==> config.mk <==
export PLATFORM = ihp-sg13g2
export DESIGN_NAME = seq_chunk_adder
export DESIGN_NICKNAME = d
export VERILOG_FILES = /design/src/rtl/seq_chunk_adder.sv
export SDC_FILE = /design/constraint.sdc
export NUM_CORES = 1
export LEC_CHECK = 0
export BUFFER_PORTS_ARGS = -buffer_cell sg13g2_buf_2
export CAP_MARGIN = 20
export CORE_ASPECT_RATIO = 0.5
export CORE_UTILIZATION = 46
export DETAILED_ROUTE_END_ITERATION = 8
export HOLD_SLACK_MARGIN = 0.08
export PLACE_DENSITY = 0.71
export SKIP_CTS_REPAIR_TIMING = 1
export SLEW_MARGIN = 30
export SYNTH_ARGS = -nofsm -noshare
export SYNTH_HDL_FRONTEND = slang
export SYNTH_SLANG_ARGS = --single-unit
==> constraint.sdc <==
create_clock -name clk -period 2 [get_ports clk]
set_input_delay 0.3 -clock clk [delete_from_list [all_inputs] [get_ports clk]]
set_output_delay 0.3 -clock clk [all_outputs]
set_load 0.02 [all_outputs]
==> src/rtl/seq_chunk_adder.sv <==
// Bit-serial-by-chunk adder/subtractor: captures operands, sums CHUNK bits per
// clock with a registered carry, and presents S/Cout/V/Z under valid/ready.
`timescale 1ns/1ps
module seq_chunk_adder #(
  parameter int WIDTH = 32,
  parameter int CHUNK = 8
) (
  input  logic             clk,
  input  logic             rst_n,
  input  logic             in_valid,
  output logic             in_ready,
  input  logic [WIDTH-1:0] X,
  input  logic [WIDTH-1:0] Y,
  input  logic             Cin,
  input  logic             sub,
  output logic             out_valid,
  input  logic             out_ready,
  output logic [WIDTH-1:0] S,
  output logic             Cout,
  output logic             V,
  output logic             Z
);

  localparam int NCH = WIDTH / CHUNK;
  localparam int CW  = (NCH > 1) ? $clog2(NCH) : 1;

  localparam logic [1:0] IDLE = 2'd0;
  localparam logic [1:0] BUSY = 2'd1;
  localparam logic [1:0] DONE = 2'd2;

  logic [1:0]       state_reg, state_next;
  logic [CW-1:0]    cnt_reg;
  logic             carry_reg;
  logic [WIDTH-1:0] a_reg, b_reg, acc_reg, acc_next, s_reg;
  logic             cout_reg, v_reg, z_reg;
  logic             in_ready_reg, out_valid_reg;

  logic [CHUNK-1:0] a_ch [NCH];
  logic [CHUNK-1:0] b_ch [NCH];
  logic [CHUNK:0]   chunk_sum;
  logic             last_chunk, accept, release_res;

  // Chunk views of the captured operands, and the working sum with the
  // current chunk patched in (the complete result on the last chunk).
  generate
    for (genvar gi = 0; gi < NCH; gi++) begin : g_chunk
      assign a_ch[gi] = a_reg[gi*CHUNK +: CHUNK];
      assign b_ch[gi] = b_reg[gi*CHUNK +: CHUNK];
      assign acc_next[gi*CHUNK +: CHUNK] = (cnt_reg == CW'(gi)) ? chunk_sum[CHUNK-1:0]
                                                              : acc_reg[gi*CHUNK +: CHUNK];
    end
  endgenerate

  assign chunk_sum   = {1'b0, a_ch[cnt_reg]} + {1'b0, b_ch[cnt_reg]} + {{CHUNK{1'b0}}, carry_reg};
  assign last_chunk  = (cnt_reg == CW'(NCH - 1));
  assign accept      = in_valid && in_ready_reg;
  assign release_res = out_valid_reg && out_ready;

  always_comb begin
    state_next = state_reg;
    case (state_reg)
      IDLE:    if (accept) state_next = BUSY;
      BUSY:    if (last_chunk) state_next = DONE;
      DONE:    if (release_res) state_next = IDLE;
      default: state_next = IDLE;
    endcase
  end

  always_ff @(posedge clk or negedge rst_n) begin
    if (!rst_n) begin
      state_reg     <= IDLE;
      cnt_reg       <= '0;
      carry_reg     <= 1'b0;
      a_reg         <= '0;
      b_reg         <= '0;
      acc_reg       <= '0;
      s_reg         <= '0;
      cout_reg      <= 1'b0;
      v_reg         <= 1'b0;
      z_reg         <= 1'b0;
      in_ready_reg  <= 1'b0;
      out_valid_reg <= 1'b0;
    end else begin
      state_reg    <= state_next;
      // Registered so in_ready stays low during reset and rises one edge later.
      in_ready_reg <= (state_next == IDLE);
      case (state_reg)
        IDLE: begin
          if (accept) begin
            a_reg     <= X;
            b_reg     <= Y ^ {WIDTH{sub}};
            carry_reg <= Cin ^ sub;
            cnt_reg   <= '0;
          end
        end
        BUSY: begin
          acc_reg   <= acc_next;
          carry_reg <= chunk_sum[CHUNK];
          cnt_reg   <= cnt_reg + CW'(1);
          if (last_chunk) begin
            // Visible result only changes here, so S holds the last result otherwise.
            s_reg         <= acc_next;
            cout_reg      <= chunk_sum[CHUNK];
            v_reg         <= (a_reg[WIDTH-1] == b_reg[WIDTH-1]) &&
                             (acc_next[WIDTH-1] != a_reg[WIDTH-1]);
            z_reg         <= (acc_next == '0);
            out_valid_reg <= 1'b1;
            cnt_reg       <= '0;
          end
        end
        DONE: begin
          if (release_res) out_valid_reg <= 1'b0;
        end
        default: ;
      endcase
    end
  end

  assign in_ready  = in_ready_reg;
  assign out_valid = out_valid_reg;
  assign S         = s_reg;
  assign Cout      = cout_reg;
  assign V         = v_reg;
  assign Z         = z_reg;

endmodule
==> results of run 1 <==
per-layer routing:
metal / GRT usage (%) / part of all wire (%) / vias to the layer above
Metal5: 0 / 0 / -
Metal4: 0.100 / 2.1 / 0
Metal1: - / - / 2736
Metal2: 18.8 / 55 / 2297
Metal3: 12.1 / 43 / 87
metrics by stage:
| stage | setup slack (ns) | setup TNS (ns) | hold slack (ns) | utilization (%) | area, µm² |
|---|---|---|---|---|---|
| 5_1_grt | -0.0249 | -0.0249 | 0.100 | 58.3 | 15200 |
| 3_3_place_gp | 0.0780 | 0 | 0.274 | 51.9 | 13600 |
| 4_1_cts | 0.0281 | 0 | 0.111 | 57.7 | 15100 |
| 6_report | 0.0644 | 0 | 0.130 | 58.3 | 15200 |
| 2_1_floorplan | 0.0943 | 0 | 0.262 | - | 12300 |
| 3_5_place_dp | 0.0417 | 0 | 0.276 | 51.9 | 13600 |
worst register-to-register path, stage by stage (launching register included):
cell      delay [ns]
dfrbpq_2        0.19
buf_8           0.09
mux4_1          0.27
buf_2           0.13
o21ai_1         0.08
a21o_1          0.13
a22oi_1         0.15
xnor2_1         0.14
a22oi_1         0.10
or4_1           0.19
or4_1           0.17
a21oi_2         0.06
a21o_1          0.10
worst paths after layout:
kind                       startpoint   endpoint  slack [ns]  cells after the start
max in group asynchronous       rst_n  a_reg[12]        1.16                      4
min in group asynchronous       rst_n      S[31]        0.35                      2
setup / recovery           cnt_reg[1]          Z        0.06                     12
setup reg to reg           cnt_reg[1]          Z        0.06                     12
hold / removal                  X[29]  a_reg[29]        0.13                      2
hold reg to reg              b_reg[0]   b_reg[0]        0.28                      2
cell families after synthesis:
group	Yosys count
compound gates	121
xor+xnor	48
buf+inv	66
flops	131
mux	88
simple gates	170
layout by cell type, fill, tap and decap left out, types with 4 or more instances in the layout:
cell | synthesis | routed
a21o_1 | 16 | 16
a21oi_1 | 26 | 26
a22oi_1 | 9 | 9
and2_1 | 10 | 10
and3_1 | 5 | 5
buf_1 | 39 | 80
buf_16 | 1 | 16
buf_2 | 5 | 128
buf_8 | 2 | 38
dfrbpq_1 | 131 | 129
inv_1 | 15 | 18
mux2_1 | 72 | 72
mux4_1 | 16 | 16
nand2_1 | 62 | 61
nand2b_1 | 5 | 5
nand3_1 | 4 | 4
nand3b_1 | 5 | 5
nor2_1 | 32 | 30
nor2b_1 | 4 | 4
nor3_1 | 10 | 10
nor4_1 | 12 | 12
o21ai_1 | 65 | 65
or2_1 | 8 | 8
or3_1 | 7 | 7
xnor2_1 | 44 | 44
xor2_1 | 4 | 4
final cells by class:
cell class                 instances  area share, %
sequential                       131           42.2
multi-input combinational        427           34.8
timing repair buffer             216           12.5
clock buffer                      49           9.88
inverter                          15          0.536
clock inverter                     3          0.107
==> impl_results.md, run 1 <==
- F_max: 517 MHz
- Net Count, Synth: 694
- Tightest Pin Transition: 0.443 ns
- Crit path max-delay family: compound AO/OA/AOI/OAI gates
- Post-synthesis sequential area ratio: 52.3%
- Worst hold path class: in2reg
- Die area: 40,000 µm²
- Cell Area, Synth: 12,300 µm²
- Syn-to-layout area delta: 24.1%
- Min Tclk post-route: 1.94 ns
- Root Buffer: buf_8
- Outcome: finished with violations
- TritonCTS clock tree: built
- Top cells by count, synth: dfrbpq_1, mux2_1, o21ai_1
- Post-DP HPWL: 17,600 µm
- CP Buf/Inv Count: 2
- Core Rows: 30
- Final setup fails: 0
- Routed WL: 22,800 µm
- Skew final: 0.00514 ns
- Arr. time, crit path: 2.18 ns
- Ports: 107
- Clock Latency Late Sink: 0.36 ns
- Worst path required time: 2.25 ns
- Metal3 WL: 9830 µm
- H-tree depth reported by CTS: 5
- Initial Util: 47.0%
- Mapped Cells: 624
- Count of different cell masters after synthesis: 34
- Final Non-Filler Cells: 841
- Final #Nets: 910
- Global route overflow: 0
- Most common cell in the netlist: dfrbpq_1
- Global router's overall resource usage: 7.58%
- N_diodes: 0
- Tap Count: 0
- Worst setup SP type: flip-flop
- Area contributors post-synth: dfrbpq_1, mux2_1, xnor2_1, mux4_1, o21ai_1
- CP max FO: 8
- Antenna Nets Post-Route: 0
- Main combinational cell family by area after synthesis: multiplexers
- Maximum clock path buffer count: 3
- # clock sinks: 131
- Final period util: 96.8%
- Per-cell routed wire length: 27.1 µm
- RSZ-0062 raised after global routing: true
- Max Cap Viol: 0
- 1st-iter DRT viols: 240
- Share of cells above drive strength 1: 23.2%
- Synth warn: 1
- Reg clk slew, reported paths: 0.03 ns
- Via/cell ratio: 6.09
- I/O Buffers: 106
- Vias in the first global route: 5,364
- Initial antenna violation count: 0
- Vias: 5,120
- Post-synth top area share: 52.3%
- Area of the multi-input gates: 5300 µm²
- Largest net degree at the start of global routing: 17
- Yosys reg bits: 131
- Reg area: 6420 µm²
- CTS Buf Count: 49
- Crit end category: flip-flop
- Crit path kind: reg2reg
- Pins Over Slew Limit: 0
- Compound-gate portion of the synthesized area: 9.77%
- Relative slew slack: 82.3%
- Die width: 266 µm
- Post-synthesis mux area share: 15.6%
- Mean Syn Cell Area: 19.7 µm²
- Max stage delay on crit path: 0.27 ns
- Synth area leader: dfrbpq_1
- # DRC: 0
- Core ar.: 26,100 µm²
- First-pass GRT wire length: 35,400 µm
- Failing checks: max-fanout violations
- Predominant post-synthesis flop cell: dfrbpq_1
- Wl on Metal2: 12,500 µm
- Final hold vios: 0
- Xor/xnor share of the synthesized area: 5.68%
- GPL Wtd Cong: 0.490
- Crit-path cells: buf_8, mux4_1, buf_2, o21ai_1, a21o_1, a22oi_1, xnor2_1, a22oi_1, or4_1, or4_1, a21oi_2, a21o_1
- Max-fanout violation count: 1
- CP max stage cell: mux4_1
- Simple-gate area share of the yosys netlist: 12.0%
- Metal4 routed WL: 469 µm
- Placed Cells: 775
- Die H: 150 µm
- Fillers: 1,304
- DR pass1 iterations: 4
Power of run 1 is not shown: default switching activity piles up to over one toggle a cycle in this logic, so the estimate is an artifact.
==> run 2, diff against run 1 <==
--- a/config.mk
+++ b/config.mk
@@ -11,7 +11,7 @@
 export CORE_UTILIZATION = 46
 export DETAILED_ROUTE_END_ITERATION = 8
 export HOLD_SLACK_MARGIN = 0.08
-export PLACE_DENSITY = 0.71
+export PLACE_DENSITY = 0.68
 export SKIP_CTS_REPAIR_TIMING = 1
 export SLEW_MARGIN = 30
 export SYNTH_ARGS = -nofsm -noshare
==> constraint.sdc (replaced) <==
create_clock -name clk -period 2.05 [get_ports clk]
set_input_delay 0.3075 -clock clk [delete_from_list [all_inputs] [get_ports clk]]
set_output_delay 0.3075 -clock clk [all_outputs]
set_load 0.02 [all_outputs]
==> run 2 against run 1 <==
Clock skew grew 0.0027 ns. Sequential share of layout area shrank 0.28 points. Final cell count increased by 2.1%. Die area is the same. Worst setup slack improved by 0.029 ns. Via count increased by 3.7%. Final area is 0.67% higher. Wire length grew 4.5%. Flip-flop and latch count unchanged. The run still ends with max-fanout violations unresolved.
==> impl_results.md, run 2 (synthesis results as in run 1) <==
- Ports: 107
- CTS Buf Count: 49
- Vias: 5,309
- Relative slew slack: 84.5%
- Root Buffer: buf_8
- Beginning of the critical path: cnt_reg[1]
- CP max stage cell: mux4_1
- H-tree depth reported by CTS: 5
- Crit path max-delay family: simple AND/OR/NAND/NOR gates
- Final #Nets: 928
- Crit-path cells: buf_8, mux4_1, buf_1, or2_1, a221oi_1, buf_2, nor2_2, xnor2_1, or4_1, or4_1, a21oi_2, a21o_1
- Vias in the first global route: 5,629
- Crit end category: flip-flop
- Skew final: 0.00783 ns
- N_diodes: 0
- Area of the multi-input gates: 5310 µm²
- Most used cell, CP: or4_1
- CP max FO: 6
- Max-fanout violation count: 1
- Setup TNS: 0 ns
- Fillers: 1,334
- Via/cell ratio: 6.18
- # clock sinks: 131
- Worst hold path class: in2reg
- Post-DP HPWL: 18,600 µm
- Worst path required time: 2.30 ns
- Die H: 150 µm
- Placed inst area: 13,600 µm²
- Reg-to-reg critical path startpoint: cnt_reg[1]
- Maximum clock path buffer count: 3
- Initial antenna violation count: 0
- R2r endpoint: Z
- TritonCTS clock tree: built
- Max Cap Viol: 0
- Final period util: 95.4%
- Routed WL: 23,800 µm
- Setup crit end: Z
- Tap Count: 0
- Metal3 WL: 10,300 µm
- Final hold vios: 0
- # DRC: 0
- Crit path kind: reg2reg
- First-pass GRT wire length: 37,500 µm
- Outcome: finished with violations
- GPL Wtd Cong: 0.497
- Core Rows: 30
- Min Tclk post-route: 1.96 ns
- DR pass1 iterations: 4
- Placed Cells: 790
- Worst setup SP type: flip-flop
- Per-cell routed wire length: 27.7 µm
- Wl on Metal2: 13,200 µm
- Final setup fails: 0
- Clock Latency Late Sink: 0.36 ns
- Metal4 routed WL: 346 µm
- Failing checks: max-fanout violations
- Die area: 40,000 µm²
- Worst r2r path cells: 12
- Die width: 266 µm
- Pins Over Slew Limit: 0
- Reg clk slew, reported paths: 0.02 ns
- Global route overflow: 0
- Syn-to-layout area delta: 25.0%
- Tightest Pin Transition: 0.388 ns
- Share of cells above drive strength 1: 21.7%
- Antenna Nets Post-Route: 0
- Final core occ: 58.7%
- Reg2Reg Setup Slack: 0.09 ns
- Finished Cell Area: 15,300 µm²
- Arr. time, crit path: 2.21 ns
- Critical Path Stages: 12
- Largest net degree at the start of global routing: 17
- Most frequent cells in the layout: dfrbpq_1, buf_2, buf_1
- Reg area: 6420 µm²
- CP Buf/Inv Count: 3
- Max stage delay on crit path: 0.31 ns
- Most common cell after layout, fill and taps aside: dfrbpq_1
- Final Non-Filler Cells: 859
- I/O Buffers: 106
- 1st-iter DRT viols: 267
- Top Layer Used: Metal5
- F_max: 511 MHz
- Global router's overall resource usage: 8.01%
- Initial Util: 47.0%
- Core ar.: 26,100 µm²
run 2: cell types whose count changed in the layout (fill, tap and decap cells not counted), sizes merged:
| cell | previous run | this run |
|---|---|---|
| buf | 265 | 283 |
run 2: worst min path at each step:
stage | from | endpoint | cells past startpoint
floorplan | b_reg[11] | b_reg[11] | 2
global route | X[1] | a_reg[1] | 2
finish | X[30] | a_reg[30] | 2
detailed placement | b_reg[21] | b_reg[21] | 2
global placement | b_reg[23] | b_reg[23] | 2
CTS | X[30] | a_reg[30] | 2
run 2: final cells by class:
type / count / area share (%)
clock buffers: 49 / 9.81
clock inverters: 3 / 0.107
inverters: 15 / 0.533
multi-input cells: 427 / 34.6
flip-flops and latches: 131 / 41.9
repair buffers: 234 / 13.0
run 2: through the flow:
step,setup slack (ns),hold WS [ns]
after CTS,-0.0161,0.106
after detailed placement,0.0285,0.276
after floorplan,0.144,0.262
final,0.0936,0.139
after global placement,0.0610,0.272
after global routing,-0.0128,0.113
run 2: layer usage:
layer   global-route usage [%]  vias up
Metal5                       0        -
Metal2                    20.2     2435
Metal1                       -     2786
Metal4                  0.0669        2
Metal3                    12.7       86
Power of run 2 is left out for the same reason.
